### config.mk
export PLATFORM = asap7
export DESIGN_NAME = seq_divider
export DESIGN_NICKNAME = d
export VERILOG_FILES = /design/src/rtl/seq_divider.sv
export SDC_FILE = /design/constraint.sdc
export NUM_CORES = 1
export LEC_CHECK = 0
export BUFFER_PORTS_ARGS = -buffer_cell BUFx4_ASAP7_75t_R
export CORE_MARGIN = 0.75
export CORE_UTILIZATION = 45
export CORNER = BC
export DETAILED_ROUTE_END_ITERATION = 10
export MAX_ROUTING_LAYER = M5
export PLACE_DENSITY_LB_ADDON = 0.08
export SKIP_LAST_GASP = 1
export SLEW_MARGIN = 20
export SYNTH_ARGS = -nofsm -noshare
export SYNTH_HDL_FRONTEND = slang
export SYNTH_SLANG_ARGS = --single-unit
### constraint.sdc
# times in ps, capacitances in fF
create_clock -name clk -period 205 [get_ports clk]
set_input_delay 20.5 -clock clk [delete_from_list [all_inputs] [get_ports clk]]
set_output_delay 20.5 -clock clk [all_outputs]
set_load 0.5 [all_outputs]
### src/rtl/seq_divider.sv
// ---------------------------------------------------------------------------
// seq_divider
//   Sequential unsigned restoring divider. One quotient bit is produced per
//   clock using a shift / trial-subtract / restore step, with a
//   start/busy/done handshake. Serves the CPU DIV/MOD operations next to the
//   Booth multiplier.
//
// Ports
//   clk          in   1      single clock, rising-edge
//   reset        in   1      synchronous, active-high
//   start        in   1      request, only honoured in IDLE
//   dividend     in   WIDTH  unsigned dividend, sampled with accepted start
//   divisor      in   WIDTH  unsigned divisor, sampled with accepted start
//   busy         out  1      high while iterating (exactly WIDTH cycles)
//   done         out  1      one-cycle pulse, results valid
//   quotient     out  WIDTH  result, held until the next completion
//   remainder    out  WIDTH  result, held until the next completion
//   div_by_zero  out  1      flagged with done when divisor was zero
// ---------------------------------------------------------------------------
module seq_divider #(
  parameter int WIDTH = 4
) (
  input  logic             clk,
  input  logic             reset,
  input  logic             start,
  input  logic [WIDTH-1:0] dividend,
  input  logic [WIDTH-1:0] divisor,
  output logic             busy,
  output logic             done,
  output logic [WIDTH-1:0] quotient,
  output logic [WIDTH-1:0] remainder,
  output logic             div_by_zero
);

  localparam int CW = $clog2(WIDTH + 1);

  typedef enum logic [1:0] {
    IDLE = 2'b00,
    CALC = 2'b01,
    DONE = 2'b10
  } state_t;

  state_t           state;
  // The partial remainder is always strictly below the divisor after a step,
  // so only WIDTH bits need to be stored; the extra bit exists only in the
  // shifted/trial values below.
  logic [WIDTH-1:0] acc;
  logic [WIDTH-1:0] quo;
  logic [WIDTH-1:0] dvs;
  logic [CW-1:0]    cnt;

  logic [WIDTH:0]   acc_sh;
  logic [WIDTH-1:0] quo_sh;
  logic [WIDTH:0]   trial;
  logic [WIDTH-1:0] acc_next;
  logic [WIDTH-1:0] quo_next;

  // One restoring-division step: shift {A,Q} left, trial-subtract the divisor,
  // keep the difference only when it did not go negative.
  always_comb begin
    acc_sh   = {acc, quo[WIDTH-1]};
    quo_sh   = {quo[WIDTH-2:0], 1'b0};
    trial    = acc_sh - {1'b0, dvs};
    acc_next = acc_sh[WIDTH-1:0];
    quo_next = quo_sh;
    if (trial[WIDTH] == 1'b0) begin
      acc_next = trial[WIDTH-1:0];
      quo_next = quo_sh | {{(WIDTH-1){1'b0}}, 1'b1};
    end else begin
      acc_next = acc_sh[WIDTH-1:0];
      quo_next = quo_sh;
    end
  end

  // Control FSM with registered handshake and result outputs.
  always_ff @(posedge clk) begin
    if (reset) begin
      state       <= IDLE;
      acc         <= '0;
      quo         <= '0;
      dvs         <= '0;
      cnt         <= '0;
      busy        <= 1'b0;
      done        <= 1'b0;
      quotient    <= '0;
      remainder   <= '0;
      div_by_zero <= 1'b0;
    end else begin
      case (state)
        IDLE: begin
          done <= 1'b0;
          busy <= 1'b0;
          if (start) begin
            if (divisor != '0) begin
              dvs         <= divisor;
              quo         <= dividend;
              acc         <= '0;
              cnt         <= CW'(WIDTH);
              div_by_zero <= 1'b0;
              busy        <= 1'b1;
              state       <= CALC;
            end else begin
              // Divide by zero completes immediately with all-ones quotient.
              quotient    <= {WIDTH{1'b1}};
              remainder   <= dividend;
              div_by_zero <= 1'b1;
              done        <= 1'b1;
              state       <= DONE;
            end
          end else begin
            state <= IDLE;
          end
        end
        CALC: begin
          acc <= acc_next;
          quo <= quo_next;
          cnt <= cnt - CW'(1);
          if (cnt == CW'(1)) begin
            quotient  <= quo_next;
            remainder <= acc_next;
            busy      <= 1'b0;
            done      <= 1'b1;
            state     <= DONE;
          end else begin
            state <= CALC;
          end
        end
        DONE: begin
          done  <= 1'b0;
          busy  <= 1'b0;
          state <= IDLE;
        end
        default: begin
          done  <= 1'b0;
          busy  <= 1'b0;
          state <= IDLE;
        end
      endcase
    end
  end

endmodule

# After elaboration in Yosys (flattened, before gate mapping)
# Index checks and enable logic that the tools add are counted.
[totals] reg_bits=28 in_bits=11 out_inout_bits=11
[op_classes] addsub=2 eq_ne=6 n_mux=31 n_reduce_logical=7
[op_table] operator="4-bit two-way mux" n=11
[op_table] operator="4-bit case mux with 2 select lines" n=4
[op_table] operator="2-bit != test (second input constant)" n=4
[op_table] operator="1-bit two-way mux" n=7
[op_table] operator="2-bit two-way mux" n=3
[op_table] operator="3-bit two-way mux" n=2
[op_table] operator="3-bit case mux with 2 select lines" n=1
[op_table] operator="3-bit AND reduction" n=2
[op_table] operator="5-bit by 4-bit subtractor with 5-bit output" n=1
[op_table] operator="1-bit case mux with 2 select lines" n=2
[op_table] operator="2-bit case mux with 2 select lines" n=1
[op_table] operator="4-bit AND reduction" n=1
[op_table] operator="4-bit nonzero test" n=1
[op_table] operator="3-bit by 1-bit equality test with 1-bit output (second input constant)" n=1
[op_table] operator="3-bit by 1-bit subtractor with 3-bit output (second input constant)" n=1
[op_table] operator="2-bit by 1-bit equality test with 1-bit output (second input constant)" n=1
[op_table] operator="2-bit logical NOT" n=1
[op_table] operator="2-bit AND reduction" n=1
[op_table] operator="2-bit nonzero test" n=1

# Longest topological paths before layout
# Gate-level depths: netlist of run 1.
[logic_depth] depth_word=4 ltp_mapped=9 mapped_depth_nobuf=9

# Worst setup path after synthesis of run 1
# OpenSTA, ideal clock, no wires.
[synth_timing] kind="register to register" start="register quo[3]" end="register acc[3]" setup_ps=14.9 t_arrival_ps=215.5 setup_slack_ps=-25.4 path_stages_with_launch=9 n_path_buf=0 cell_sequence="DFFHQNx1 AND2x2 FAx1 AND2x2 AO221x1 NAND3x1 AND3x2 AND4x1 OR3x2"
[synth_between] elab_chain_len=3
[synth_rtl] item="start: declaration" line_no="48" source="logic [WIDTH-1:0] quo;"
[synth_rtl] item="start signal: assignment" line_no="96" source="quo <= dividend;"
[synth_rtl] item="start signal: assignment" line_no="116" source="quo <= quo_next;"
[synth_rtl] item="5-bit by 4-bit subtractor with 5-bit output" line_no="63" source="trial = acc_sh - {1'b0, dvs};"
[synth_rtl] item="4-bit two-way mux" line_no="66" source="if (trial[WIDTH] == 1'b0) begin"
[synth_rtl] item="4-bit case mux with 2 select lines" line_no="89" source="case (state)"
[synth_rtl] item="end signal: assignment" line_no="115" source="acc <= acc_next;"
[synth_rtl] item="end: declaration" line_no="47" source="logic [WIDTH-1:0] acc;"
# No other way between the ends.
# A chain may end at the register's enable or synchronous reset.

# Worst setup path after layout of run 1
[layout_timing] start="register dvs[0]" end="register acc[0]"
[layout_between] elab_chain_len=3
[layout_rtl] item="start: declaration" line_no="49" source="logic [WIDTH-1:0] dvs;"
[layout_rtl] item="start signal: assignment" line_no="95" source="dvs <= divisor;"
[layout_rtl] item="5-bit by 4-bit subtractor with 5-bit output" line_no="63"
[layout_rtl] item="4-bit two-way mux" line_no="66"
[layout_rtl] item="4-bit case mux with 2 select lines" line_no="89"
# No other way between the ends.

==> PnR_summary.wiki, run 1 <==
{| class="wikitable"
! Metric !! Value
|-
| Status || finished with violations
|-
| Violated checks || negative setup slack
|-
| Post-Route Hold Slack || about 5.6 ps
|-
| Worst Hold Launch || divisor[3]
|-
| Total placed cells including tap cells || between 200 and 250
|-
| Die outline area || 69.6 um^2
|-
| Worst reg2reg path endpoint || acc[0]$_SDFFE_PP0P_
|-
| Most frequent cell on the critical path || AND2x2
|-
| Post-placement cell area || 25.4 um^2
|-
| HPWL after detailed placement || around 300 um
|-
| Post-CTS repair timing setup buffer count || 0
|-
| Total congestion overflow after global routing || 0
|-
| Area of the mapped netlist || 21.1 um^2
|-
| Wire length of the first global-routing pass || 639 um
|-
| Number of buffers created by CTS || 3
|-
| WL M3 || 186 um
|-
| Routed wire length || about 380 um
|-
| Number of optimization iterations in the first detailed-route pass || 3
|-
| Total Routing Usage GR || 9.62%
|-
| Most common cell after layout, fill and taps aside || INVx1
|-
| Arrival time at the worst endpoint || 255 ps
|-
| Min Clock Period, post-route || between 200 and 250 ps
|-
| Chain of cells forming the critical path || INVx1 -> AND2x2 -> FAx1 -> AND2x2 -> AO221x1 -> NAND3x1 -> AND3x2 -> AND4x1 -> OR3x2
|-
| Maximum clock frequency || approximately 4500 MHz
|-
| Detailed Route Iter0 Violations || 23
|-
| Setup slack after layout || -16.8 ps
|-
| Normalized max-slew margin || 74.2%
|-
| Row count || 25
|-
| Routability-driven placement congestion ratio || 0.520
|-
| Instance count on the critical path || 9
|-
| Number of global-route vias before repair || 1473
|-
| Antenna cells || 0
|-
| Overall via count from detail_route || 1450
|-
| Most frequent cells in the layout || 30 x INVx1, 28 x DFFHQNx1, 21 x BUFx4, 13 x OA211x2, 12 x BUFx3
|-
| Quantity of I/O buffers inserted on ports || 21
|-
| Number of sinks driven by the clock tree || 28
|-
| Post-synthesis instance total || roughly 160
|-
| Setup clock skew after layout || 3.26 ps
|-
| Distinct cells, synth || 31
|-
| Starting density of the core || a little under half
|-
| Clock slew seen by the registers of the worst setup and hold paths || 34 ps
|-
| Clock latency of the later-clocked register in the worst-skew pair || 38 ps
|-
| ANT nets after route || 0
|-
| Highest fanout seen on the critical path || 6
|-
| Detailed-route vias per instance || 5.85
|-
| Portion of the post-synthesis area used by sequential elements || 38.8%
|-
| Fraction of layout cells with a size suffix above 1 || 42.4%
|-
| Share of async-settable or async-resettable flops after synthesis || 0%
|-
| Final design area excluding fillers || between 20 and 30 um^2
|-
| Crit Reg-Reg Startpoint || dvs[0]$_SDFFE_PP0P_
|-
| Final cycle utilization of the critical path || 108%
|-
| Worst Max-Slew Pin Slew || 82.6 ps
|-
| Length of routed wiring on M2 || around 160 um
|-
| CP required || 238 ps
|-
| Core region area || approximately 46 um^2
|-
| Hold WC Path Type || primary input to flop
|-
| Non-Filler Instances || 248
|-
| Pin count of the biggest net entering global routing || 18
|-
| Delay-heaviest family, CP || simple AND/OR/NAND/NOR gates
|-
| Ports || 22
|-
| Total count of hold-check failures in the final report || 0
|-
| Power per cell area || 19800 nW/um^2
|-
| Layout overhead on the synthesized area || 22.8%
|-
| Launching instance or port of the critical path || dvs[0]$_SDFFE_PP0P_
|-
| Synthesized area per cell || 0.128 um^2
|-
| CP Capture Point || acc[0]$_SDFFE_PP0P_
|-
| Worst ir drop on vdd || between 3 and 4 mV
|-
| Critical Path Sink Type || flop
|-
| Path depth of the worst reg2reg path || 9
|-
| Reg2reg setup slack || -17 ps
|-
| Die X || 8.34 um
|-
| Setup repair after global routing missed its margin || true
|-
| Top cell type by total area after synthesis || DFFHQNx1
|-
| Max-capacitance violation count || 0
|-
| CTS H-Tree Depth || 1
|-
| DRC violation count after routing || 0
|-
| Maximum single-stage delay on the critical path || between 30 and 40 ps
|-
| Setup violators final || 10
|-
| Nets || 212
|-
| Number of storage elements in the synthesis netlist || 28
|-
| Worst Path Buf+Inv || 1
|-
| Leakage || 16.5 nW
|-
| Critical setup path kind || flop to flop
|-
| Die Y-Extent || 8.34 um
|-
| Library cell contributing the largest single delay on the critical path || DFFHQNx1
|-
| Post-synth net total || between 150 and 200
|-
| Routed len/inst || 1.52 um
|-
| Amount of wire on M4 after detailed routing || 18 um
|-
| Startpoint kind of the worst setup timing path || flop
|-
| TritonCTS clock tree || built
|-
| Area share of the leading cell type in the synthesized netlist || 38.8%
|-
| Most area-consuming cells after synthesis || DFFHQNx1 39%, OA211x2 7.2%, INVx1 6.2%
|-
| Longest Clk Path Bufs || 2
|-
| YS warnings || 1
|-
| Total count of max-transition violations in the final report || 0
|-
| Synth Flop Type || DFFHQNx1
|-
| CTS root buf || BUFx2
|}
## cells in the mapped netlist (all sizes together), types with 4 or more instances
cell type	count
AND3	5
BUF	4
AND2	11
AOI21	5
OR3	9
NAND2	11
AO21	9
OA21	6
DFFHQN	28
INV	31
NOR2	7
AO221	6
OA211	13
## how the worst min path moves through the flow
stage | to | slack (ps) | depth (start not counted)
6_report | dvs[3]$_SDFFE_PP0P_ | 6 | 2
5_1_grt | dvs[2]$_SDFFE_PP0P_ | 3 | 2
4_1_cts | dvs[3]$_SDFFE_PP0P_ | 5 | 2
2_1_floorplan | dvs[0]$_SDFFE_PP0P_ | 32 | 1
3_3_place_gp | quo[1]$_SDFFE_PP0P_ | 42 | 1
3_5_place_dp | quo[1]$_SDFFE_PP0P_ | 42 | 1
## final cells by class
class | count | area (um^2)
sequential | 28 | 8.16
inverter | 31 | 1.37
fill | 265 | 20.1
multi-input combinational | 101 | 11.3
clock buffer | 4 | 0.335
timing repair buffer | 34 | 3.27
tap | 50 | 1.46
## repair_timing
item                       CTS  global route
hold endpoints to repair     1             0
gates resized for setup      0             1
hold buffers                 1             0
setup endpoints to repair   10            10
pin swaps                    1             7
## where the power goes
part	switching [mW]	total [mW]	leakage [nW]	internal, mW
clock network	0.0627	0.0946	0.217	0.0319
logic	0.0788	0.174	11.7	0.0952
registers	0.0121	0.244	4.55	0.232
total	0.154	0.512	16.5	0.359
## metal layers
metal	share of wire, %	up-vias	track usage [%]
M1	-	618	-
M2	43	771	16.8
M3	49	51	15.5
M4	4.8	10	1.27
M5	2.4	0	2.17
M6	0	0	-
M7	0	-	-
## metrics by stage
stage               setup WS (ps)  power, mW  utilization, %  TNS [ps]
CTS                         -18.2      0.513            56.1      -118
finish                      -16.8      0.512            56.3      -120
floorplan                   -25.3      0.380               -      -179
detailed placement          -18.7      0.422            55.2      -121
global route                -25.9      0.530            56.3      -213
global placement            -15.9      0.421            55.2     -97.2
## worst reg2reg max path: stages, from the launching register on
cell and delay (ps):
DFFHQNx1 39, INVx1 9, AND2x2 17, FAx1 18, AND2x2 21, AO221x1 26
NAND3x1 23, AND3x2 28, AND4x1 23, OR3x2 13
## kinds of logic (layout without fill, tap and decap cells)
kind of cell / after synthesis / after routing / share of synthesized area (%)
AOI/OAI and AO/OA: 44 / 44 / 25.1
xor gates and xnor gates: 4 / 4 / 3.04
and+or+nand+nor: 51 / 51 / 23.0
DFF: 28 / 28 / 38.8
adders and majority gates: 2 / 2 / 1.94
buffers and inverters: 35 / 69 / 8.24
## state kept, by name, summed over array words and instances, names as in the netlist
register / flops
quotient: 4
dvs: 4
busy: 1
done: 1
div_by_zero: 1
acc: 4
cnt: 3
quo: 4
state: 2
remainder: 4
(Power assumes the default switching activity.)
==> inputs of run 2 (changes only) <==
--- a/config.mk
+++ b/config.mk
@@ -5,6 +5,7 @@
 export SDC_FILE = /design/constraint.sdc
 export NUM_CORES = 1
 export LEC_CHECK = 0
+export ABC_AREA = 1
 export BUFFER_PORTS_ARGS = -buffer_cell BUFx4_ASAP7_75t_R
 export CORE_MARGIN = 0.75
 export CORE_UTILIZATION = 45
==> PnR_summary.wiki, run 2 <==
{| class="wikitable"
! Metric !! Value
|-
| Critical setup path kind || flop to flop (unchanged)
|-
| Total power after layout || 0.618 mW (was 0.512 mW)
|-
| Total count of hold-check failures in the final report || 0 (unchanged)
|-
| Non-Filler Instances || 264 (was 248)
|-
| GR Util M4 || 1.79% (was 1.27%)
|-
| DRC violation count after routing || 0 (unchanged)
|-
| Layout overhead on the synthesized area || 21.9% (was 22.8%)
|-
| Reported net switching power || 0.218 mW (was 0.154 mW)
|-
| Routability-driven placement congestion ratio || 0.550 (was 0.520)
|-
| Maximum clock frequency || 4870 MHz (was 4510 MHz)
|-
| Clock latency of the later-clocked register in the worst-skew pair || 39 ps (was 38 ps)
|-
| Total placed cells including tap cells || 254 (was 243)
|-
| Cell internal power dissipation || 0.400 mW (was 0.359 mW)
|-
| Setup clock skew after layout || 4.57 ps (was 3.26 ps)
|-
| # fillers || 248 (was 265)
|-
| Highest fanout seen on the critical path || 6 (unchanged)
|-
| Worst ir drop on vdd || 4.64 mV (was 3.93 mV)
|-
| Final design area excluding fillers || 27.0 um^2 (was 25.9 um^2)
|-
| Most common cell after layout, fill and taps aside || DFFHQNx1 (was INVx1)
|-
| Share of total power in the clock network || 15.3% (was 18.5%)
|-
| Setup slack after layout || -0.410 ps (was -16.8 ps)
|-
| Most common library cells after synthesis || 28 x DFFHQNx1, 28 x INVx1, 25 x AOI21x1, 17 x NAND2x1, 13 x AO21x1 (was 30 x INVx1, 28 x DFFHQNx1, 13 x OA211x2, 11 x NAND2x1, 9 x AND2x2)
|-
| Quantity of I/O buffers inserted on ports || 21 (unchanged)
|-
| M2 track demand over resource in global routing || 15.5% (was 16.8%)
|-
| Critical Path Sink Type || flop (unchanged)
|-
| Distinct cells, synth || 23 (was 31)
|-
| Min Clock Period, post-route || 205 ps (was 222 ps)
|-
| Fraction of layout cells with a size suffix above 1 || 34.1% (was 42.4%)
|-
| Antenna cells || 0 (unchanged)
|-
| Most area-consuming cells after synthesis || DFFHQNx1 37%, AOI21x1 13%, NAND2x1 6.7% (was DFFHQNx1 39%, OA211x2 7.2%, INVx1 6.2%)
|-
| Post-synth net total || 194 (was 177)
|-
| Dominant combinational cell family by area after synthesis || compound AO/OA/AOI/OAI gates (unchanged)
|-
| Parity-gate share of the synthesized area counting xor and xnor cells || 2.17% (was 3.04%)
|-
| Switch share || 35.2% (was 30.0%)
|-
| Max-capacitance violation count || 0 (unchanged)
|-
| Library cell contributing the largest single delay on the critical path || DFFHQNx1 (unchanged)
|-
| Normalized max-slew margin || 69.3% (was 74.2%)
|-
| Wire length of the first global-routing pass || 630 um (was 639 um)
|-
| Number of global-route vias before repair || 1487 (was 1473)
|-
| Final core occ || 57.5% (was 56.3%)
|-
| Portion of the post-synthesis area used by sequential elements || 36.8% (was 38.8%)
|-
| HPWL after detailed placement || 296 um (was 300 um)
|-
| Detailed Route Iter0 Violations || 38 (was 23)
|-
| Overall via count from detail_route || 1496 (was 1450)
|-
| Clock slew seen by the registers of the worst setup and hold paths || 33 ps (was 34 ps)
|-
| Leakage || 16.0 nW (was 16.5 nW)
|-
| Core region area || 47.0 um^2 (was 45.9 um^2)
|-
| Reg2reg setup slack || -0.4 ps (was -17 ps)
|-
| ANT nets after route || 0 (unchanged)
|-
| Setup violators final || 1 (was 10)
|-
| Longest Clk Path Bufs || 2 (unchanged)
|-
| CTS root buf || BUFx2 (unchanged)
|-
| Starting density of the core || 47.1% (was 45.9%)
|-
| Top cell type by total area after synthesis || DFFHQNx1 (unchanged)
|-
| Share of async-settable or async-resettable flops after synthesis || 0% (unchanged)
|-
| Ports || 22 (unchanged)
|-
| Pin count of the biggest net entering global routing || 16 (was 18)
|-
| Chain of cells forming the critical path || INVx1 -> NOR2x1 -> FAx1 -> BUFx3 -> INVx2 -> NAND2x1 -> NAND2x1 -> OAI21x1 -> NAND2x2 -> AOI21x1 -> OAI21x1 -> AOI21x1 (was INVx1 -> AND2x2 -> FAx1 -> AND2x2 -> AO221x1 -> NAND3x1 -> AND3x2 -> AND4x1 -> OR3x2)
|-
| Row count || 25 (unchanged)
|-
| Die outline area || 72.5 um^2 (was 69.6 um^2)
|-
| Die X || 8.52 um (was 8.34 um)
|-
| CTS H-Tree Depth || 1 (unchanged)
|-
| Total Routing Usage GR || 9.07% (was 9.62%)
|-
| Area share of the leading cell type in the synthesized netlist || 36.8% (was 38.8%)
|-
| Synth Flop Type || DFFHQNx1 (unchanged)
|-
| Startpoint kind of the worst setup timing path || flop (unchanged)
|-
| Number of sinks driven by the clock tree || 28 (unchanged)
|-
| Compound-Gate Fraction of Synth Area || 31.2% (was 25.1%)
|-
| CP required || 234 ps (was 238 ps)
|-
| Layer with the highest usage after global routing || M2 (unchanged)
|-
| Routed wire length || 369 um (was 378 um)
|-
| Number of buffers created by CTS || 3 (unchanged)
|-
| Share of synthesized cell area in and, or, nand and nor gates || 19.5% (was 23.0%)
|-
| YS warnings || 1 (unchanged)
|-
| Die Y-Extent || 8.52 um (was 8.34 um)
|-
| Post-placement cell area || 26.2 um^2 (was 25.4 um^2)
|-
| Violated checks || negative setup slack (unchanged)
|-
| Routed len/inst || 1.40 um (was 1.52 um)
|-
| Total congestion overflow after global routing || 0 (unchanged)
|-
| Final cycle utilization of the critical path || 100% (was 108%)
|-
| Arrival time at the worst endpoint || 234 ps (was 255 ps)
|-
| Number of optimization iterations in the first detailed-route pass || 4 (was 3)
|-
| Maximum single-stage delay on the critical path || 42 ps (was 39 ps)
|-
| Most frequent cells in the layout || 28 x DFFHQNx1, 27 x INVx1, 25 x AOI21x1, 21 x BUFx4, 14 x NAND2x1 (was 30 x INVx1, 28 x DFFHQNx1, 21 x BUFx4, 13 x OA211x2, 12 x BUFx3)
|-
| Power share of the combinational group || 41.2% (was 34.0%)
|-
| Pre-CTS setup slack || -3.32 ps (was -18.7 ps)
|-
| TNS Setup || -0.410 ps (was -120 ps)
|-
| Sequential share of power || 43.5% (was 47.6%)
|-
| Power per cell area || 22900 nW/um^2 (was 19800 nW/um^2)
|-
| TritonCTS clock tree || built (unchanged)
|-
| Number of storage elements in the synthesis netlist || 28 (unchanged)
|-
| Status || finished with violations (unchanged)
|-
| Post-synthesis instance total || 181 (was 164)
|-
| Hold WC Path Type || primary input to flop (unchanged)
|-
| Area share of fa/ha/maj cells after synthesis || 1.84% (was 1.94%)
|-
| Total count of max-transition violations in the final report || 0 (unchanged)
|-
| GR Layer Usage M3 || 14.8% (was 15.5%)
|-
| Worst Max-Slew Pin Slew || 98.3 ps (was 82.6 ps)
|-
| Synthesized area per cell || 0.122 um^2 (was 0.128 um^2)
|-
| Detailed-route vias per instance || 5.67 (was 5.85)
|-
| Post-Route Hold Slack || 0.0861 ps (was 5.56 ps)
|-
| Nets || 228 (was 212)
|-
| Area of the mapped netlist || 22.2 um^2 (was 21.1 um^2)
|-
| Setup repair after global routing missed its margin || true (unchanged)
|}
## run 2: cell count changes after synthesis, moves of 6 or more
cell,before,now
AOI21x1,5,25
OAI21x1,0,10
OA211x2,13,4
OR3x1,7,0
AO21x1,7,13
AO221x1,6,0
NAND2x1,11,17
NOR2x1,6,12
## run 2: power groups by stage
stage / combinational, mW / clock, mW / sequential, mW
2_1_floorplan: 0.196 / 0 / 0.276
3_3_place_gp: 0.246 / 0 / 0.276
3_5_place_dp: 0.249 / 0 / 0.277
4_1_cts: 0.253 / 0.0957 / 0.269
5_1_grt: 0.268 / 0.100 / 0.270
6_report: 0.255 / 0.0944 / 0.269
## run 2: critical path: cells and delay by family (launching register included)
kind | cells | cell delay [ps]
flip-flops | 1 | 42
AND/OR/NAND/NOR | 4 | 43
AO/OA/AOI/OAI | 4 | 55
adder cells (fa/ha/maj) | 1 | 17
buffers and inverters | 3 | 38
## run 2: final cells by class
class,count,area (um^2),share of cell area [%]
inverter,33,1.55,5.72
clock buffer,4,0.335,1.24
timing repair buffer,33,3.21,11.9
tap,50,1.46,5.40
sequential,28,8.16,30.2
multi-input combinational,116,12.3,45.5
## run 2: per-layer routing
layer / share of wire, % / wire [um]
M2: 42 / 154
M3: 50 / 186
M5: 1.9 / 7
M4: 5.7 / 21
M6: 0 / 0
M7: 0 / 0
## run 2: path summary, 6_finish.rpt
kind              cells past startpoint                         to                 from
setup / recovery                     12  remainder[2]$_SDFFE_PP0P_  quo[3]$_SDFFE_PP0P_
hold / removal                        3        dvs[2]$_SDFFE_PP0P_           divisor[2]
hold reg to reg                       1        quo[1]$_SDFFE_PP0P_  quo[1]$_SDFFE_PP0P_
setup reg to reg                     12  remainder[2]$_SDFFE_PP0P_  quo[3]$_SDFFE_PP0P_
## run 2: kinds of logic after synthesis
logic type | Yosys count
AOI/OAI and AO/OA | 63
and+or+nand+nor | 48
buffers and inverters | 37
DFF | 28
xor gates and xnor gates | 3
adders and majority gates | 2
## run 2: what timing repair did
action	in CTS	in global routing
hold endpoints to repair	1	2
hold buffers	1	2
gates resized for setup	1	0
pin swaps	8	4
endpoints found under the setup margin	8	9
setup buffers	2	1
==> inputs of run 3 (changes only) <==
--- a/config.mk
+++ b/config.mk
@@ -18,3 +18,4 @@
 export SYNTH_ARGS = -nofsm -noshare
 export SYNTH_HDL_FRONTEND = slang
 export SYNTH_SLANG_ARGS = --single-unit
+export TNS_END_PERCENT = 50
==> PnR_summary.wiki, run 3 (synthesis results as in run 2) <==
{| class="wikitable"
! Metric !! Value
|-
| CP required || 234 ps (about the same)
|-
| Arrival time at the worst endpoint || 239 ps (was 234 ps)
|-
| Number of global-route vias before repair || 1509 (was 1487)
|-
| Worst Max-Slew Pin Slew || 98.5 ps (was 98.3 ps)
|-
| Critical Path Sink Type || flop (unchanged)
|-
| ANT nets after route || 0 (unchanged)
|-
| Fraction of layout cells with a size suffix above 1 || 34.3% (was 34.1%)
|-
| Detailed-route vias per instance || 5.71 (was 5.67)
|-
| Reg2reg setup slack || -5 ps (was -0.4 ps)
|-
| Post-placement cell area || 26.2 um^2 (unchanged)
|-
| Most frequent cells in the layout || 28 x DFFHQNx1, 27 x INVx1, 25 x AOI21x1, 21 x BUFx4 (was 28 x DFFHQNx1, 27 x INVx1, 25 x AOI21x1, 21 x BUFx4, 14 x NAND2x1)
|-
| Worst reg2reg path endpoint || remainder[3]$_SDFFE_PP0P_ (was remainder[2]$_SDFFE_PP0P_)
|-
| DRC violation count after routing || 0 (unchanged)
|-
| Routed wire length || 377 um (was 369 um)
|-
| Row count || 25 (unchanged)
|-
| Power per cell area || 22800 nW/um^2 (was 22900 nW/um^2)
|-
| # fillers || 268 (was 248)
|-
| Cell internal power dissipation || 0.390 mW (was 0.400 mW)
|-
| Pin count of the biggest net entering global routing || 17 (was 16)
|-
| Critical setup path kind || flop to flop (unchanged)
|-
| Die X || 8.52 um (unchanged)
|-
| Detailed Route Iter0 Violations || 12 (was 38)
|-
| M2 track demand over resource in global routing || 15.2% (was 15.5%)
|-
| Setup slack after layout || -5.19 ps (was -0.410 ps)
|-
| Starting density of the core || 47.1% (unchanged)
|-
| Hold WC Path Type || primary input to flop (unchanged)
|-
| Normalized max-slew margin || 69.2% (was 69.3%)
|-
| Nets || 227 (was 228)
|-
| Post-Route Hold Slack || 5.38 ps (was 0.0861 ps)
|-
| Number of optimization iterations in the first detailed-route pass || 2 (was 4)
|-
| Worst Path Buf+Inv || 3 (unchanged)
|-
| Layout overhead on the synthesized area || 21.5% (was 21.9%)
|-
| Reported net switching power || 0.223 mW (was 0.218 mW)
|-
| Status || finished with violations (unchanged)
|-
| GR Layer Usage M3 || 15.9% (was 14.8%)
|-
| TritonCTS clock tree || built (unchanged)
|-
| Total power after layout || 0.613 mW (was 0.618 mW)
|-
| Switch share || 36.4% (was 35.2%)
|-
| Clock slew seen by the registers of the worst setup and hold paths || 36 ps (was 33 ps)
|-
| Total count of max-transition violations in the final report || 0 (unchanged)
|-
| CTS root buf || BUFx2 (unchanged)
|-
| Total Routing Usage GR || 9.25% (was 9.07%)
|-
| Crit Reg-Reg Startpoint || quo[3]$_SDFFE_PP0P_ (unchanged)
|-
| CTS H-Tree Depth || 1 (unchanged)
|-
| HPWL after detailed placement || 298 um (was 296 um)
|-
| Sequential share of power || 43.9% (was 43.5%)
|-
| Final core occ || 57.3% (was 57.5%)
|-
| Die outline area || 72.5 um^2 (unchanged)
|-
| Violated checks || negative setup slack (unchanged)
|-
| Instance count on the critical path || 12 (unchanged)
|-
| Maximum clock frequency || 4760 MHz (was 4870 MHz)
|-
| Wire length of the first global-routing pass || 644 um (was 630 um)
|-
| Routability-driven placement congestion ratio || 0.558 (was 0.550)
|-
| Library cell contributing the largest single delay on the critical path || DFFHQNx1 (unchanged)
|-
| Chain of cells forming the critical path || INVx1 -> NOR2x1 -> FAx1 -> BUFx3 -> INVx2 -> NAND2x1 -> NAND2x1 -> OAI21x1 -> NAND2x2 -> AOI21x1 -> OAI21x1 -> AOI21x1 (unchanged)
|-
| Startpoint kind of the worst setup timing path || flop (unchanged)
|-
| Launching instance or port of the critical path || quo[3]$_SDFFE_PP0P_ (unchanged)
|-
| Most common cell after layout, fill and taps aside || DFFHQNx1 (unchanged)
|-
| TNS Setup || -34.2 ps (was -0.410 ps)
|-
| Setup violators final || 8 (was 1)
|-
| Non-Filler Instances || 263 (was 264)
|-
| Overall via count from detail_route || 1501 (was 1496)
|-
| Highest fanout seen on the critical path || 6 (unchanged)
|-
| Worst ir drop on vdd || 4.66 mV (was 4.64 mV)
|-
| Layer with the highest usage after global routing || M3 (was M2)
|-
| Total placed cells including tap cells || 254 (unchanged)
|-
| Power share of the combinational group || 41.4% (was 41.2%)
|-
| Quantity of I/O buffers inserted on ports || 21 (unchanged)
|-
| Clock latency of the later-clocked register in the worst-skew pair || 39 ps (about the same)
|-
| GR Util M4 || 1.55% (was 1.79%)
|-
| Setup repair after global routing missed its margin || true (unchanged)
|-
| Path depth of the worst reg2reg path || 12 (unchanged)
|-
| Delay-heaviest family, CP || compound AO/OA/AOI/OAI gates (unchanged)
|-
| Die Y-Extent || 8.52 um (unchanged)
|-
| Antenna cells || 0 (unchanged)
|-
| CP Capture Point || remainder[3]$_SDFFE_PP0P_ (was remainder[2]$_SDFFE_PP0P_)
|-
| Min Clock Period, post-route || 210 ps (was 205 ps)
|-
| Total congestion overflow after global routing || 0 (unchanged)
|-
| Share of total power in the clock network || 14.7% (was 15.3%)
|-
| Total count of hold-check failures in the final report || 0 (unchanged)
|-
| Number of buffers created by CTS || 3 (unchanged)
|-
| Longest Clk Path Bufs || 2 (unchanged)
|-
| Number of sinks driven by the clock tree || 28 (unchanged)
|-
| Core region area || 47.0 um^2 (unchanged)
|-
| Leakage || 15.9 nW (was 16.0 nW)
|-
| Setup clock skew after layout || 3.58 ps (was 4.57 ps)
|-
| Ports || 22 (unchanged)
|-
| Final cycle utilization of the critical path || 103% (was 100%)
|-
| Maximum single-stage delay on the critical path || 44 ps (was 42 ps)
|-
| Max-capacitance violation count || 0 (unchanged)
|-
| Final design area excluding fillers || 26.9 um^2 (was 27.0 um^2)
|-
| Routed len/inst || 1.43 um (was 1.40 um)
|-
| Pre-CTS setup slack || -5.43 ps (was -3.32 ps)
|}
-- run 3: cell count changes in the layout (fill, tap and decap cells not counted) --
cell / previous run / this run
BUFx3: 8 / 6
NAND2x1: 14 / 13
INVx3: 1 / 2
NAND2x2: 4 / 5
BUFx2: 6 / 7
BUFx4f: 1 / 0
-- run 3: worst reg2reg max path, stage delays in order, from the launching register on --
cell	delay, ps
DFFHQNx1	44
INVx1	13
NOR2x1	11
FAx1	17
BUFx3	21
INVx2	6
NAND2x1	8
NAND2x1	9
OAI21x1	19
NAND2x2	15
AOI21x1	13
OAI21x1	12
AOI21x1	10
-- run 3: cell type report --
class	count	area (um^2)	share of cell area (%)
Clock inverter	1	0.0729	0.271
Multi-Input combinational cell	116	12.4	45.9
Inverter	33	1.55	5.74
Tap cell	50	1.46	5.41
Timing Repair Buffer	32	3.11	11.5
Sequential cell	28	8.16	30.3
Clock buffer	3	0.219	0.812
-- run 3: repair_timing --
item / in CTS / in global routing
cloned: 0 / 0
hold buffers: 3 / 1
setup buffers: 1 / 0
gates resized for setup: 1 / 1
endpoints found under the setup margin: 9 / 10
pin swaps: 11 / 6
hold endpoints to repair: 4 / 1
-- run 3: power by group through the flow --
| stage | clock, mW | combinational (mW) | sequential [mW] |
|---|---|---|---|
| 2_1_floorplan | 0 | 0.196 | 0.276 |
| 3_3_place_gp | 0 | 0.246 | 0.276 |
| 3_5_place_dp | 0 | 0.249 | 0.277 |
| 4_1_cts | 0.0901 | 0.252 | 0.269 |
| 6_report | 0.0899 | 0.254 | 0.269 |
| 5_1_grt | 0.0950 | 0.267 | 0.271 |
-- run 3: metal layers --
| metal | share of wire, % | vias to the layer above | wire length, um |
|---|---|---|---|
| M1 | - | 644 | - |
| M4 | 5.6 | 6 | 21 |
| M6 | 0 | 0 | 0 |
| M5 | 1.6 | 0 | 6 |
| M2 | 39 | 809 | 148 |
| M7 | 0 | - | 0 |
| M3 | 53 | 42 | 201 |
-- run 3: worst min-delay path by stage --
stage                                   start             endpoint  slack, ps  cells after the start
after floorplan                    divisor[2]  dvs[2]$_SDFFE_PP0P_         24                      2
after global placement    quo[1]$_SDFFE_PP0P_  quo[1]$_SDFFE_PP0P_         38                      1
after detailed placement  quo[1]$_SDFFE_PP0P_  quo[1]$_SDFFE_PP0P_         40                      1
after CTS                          divisor[3]  dvs[3]$_SDFFE_PP0P_        0.2                      2
after global routing               divisor[0]  dvs[0]$_SDFFE_PP0P_          5                      2
final                              divisor[0]  dvs[0]$_SDFFE_PP0P_          5                      2
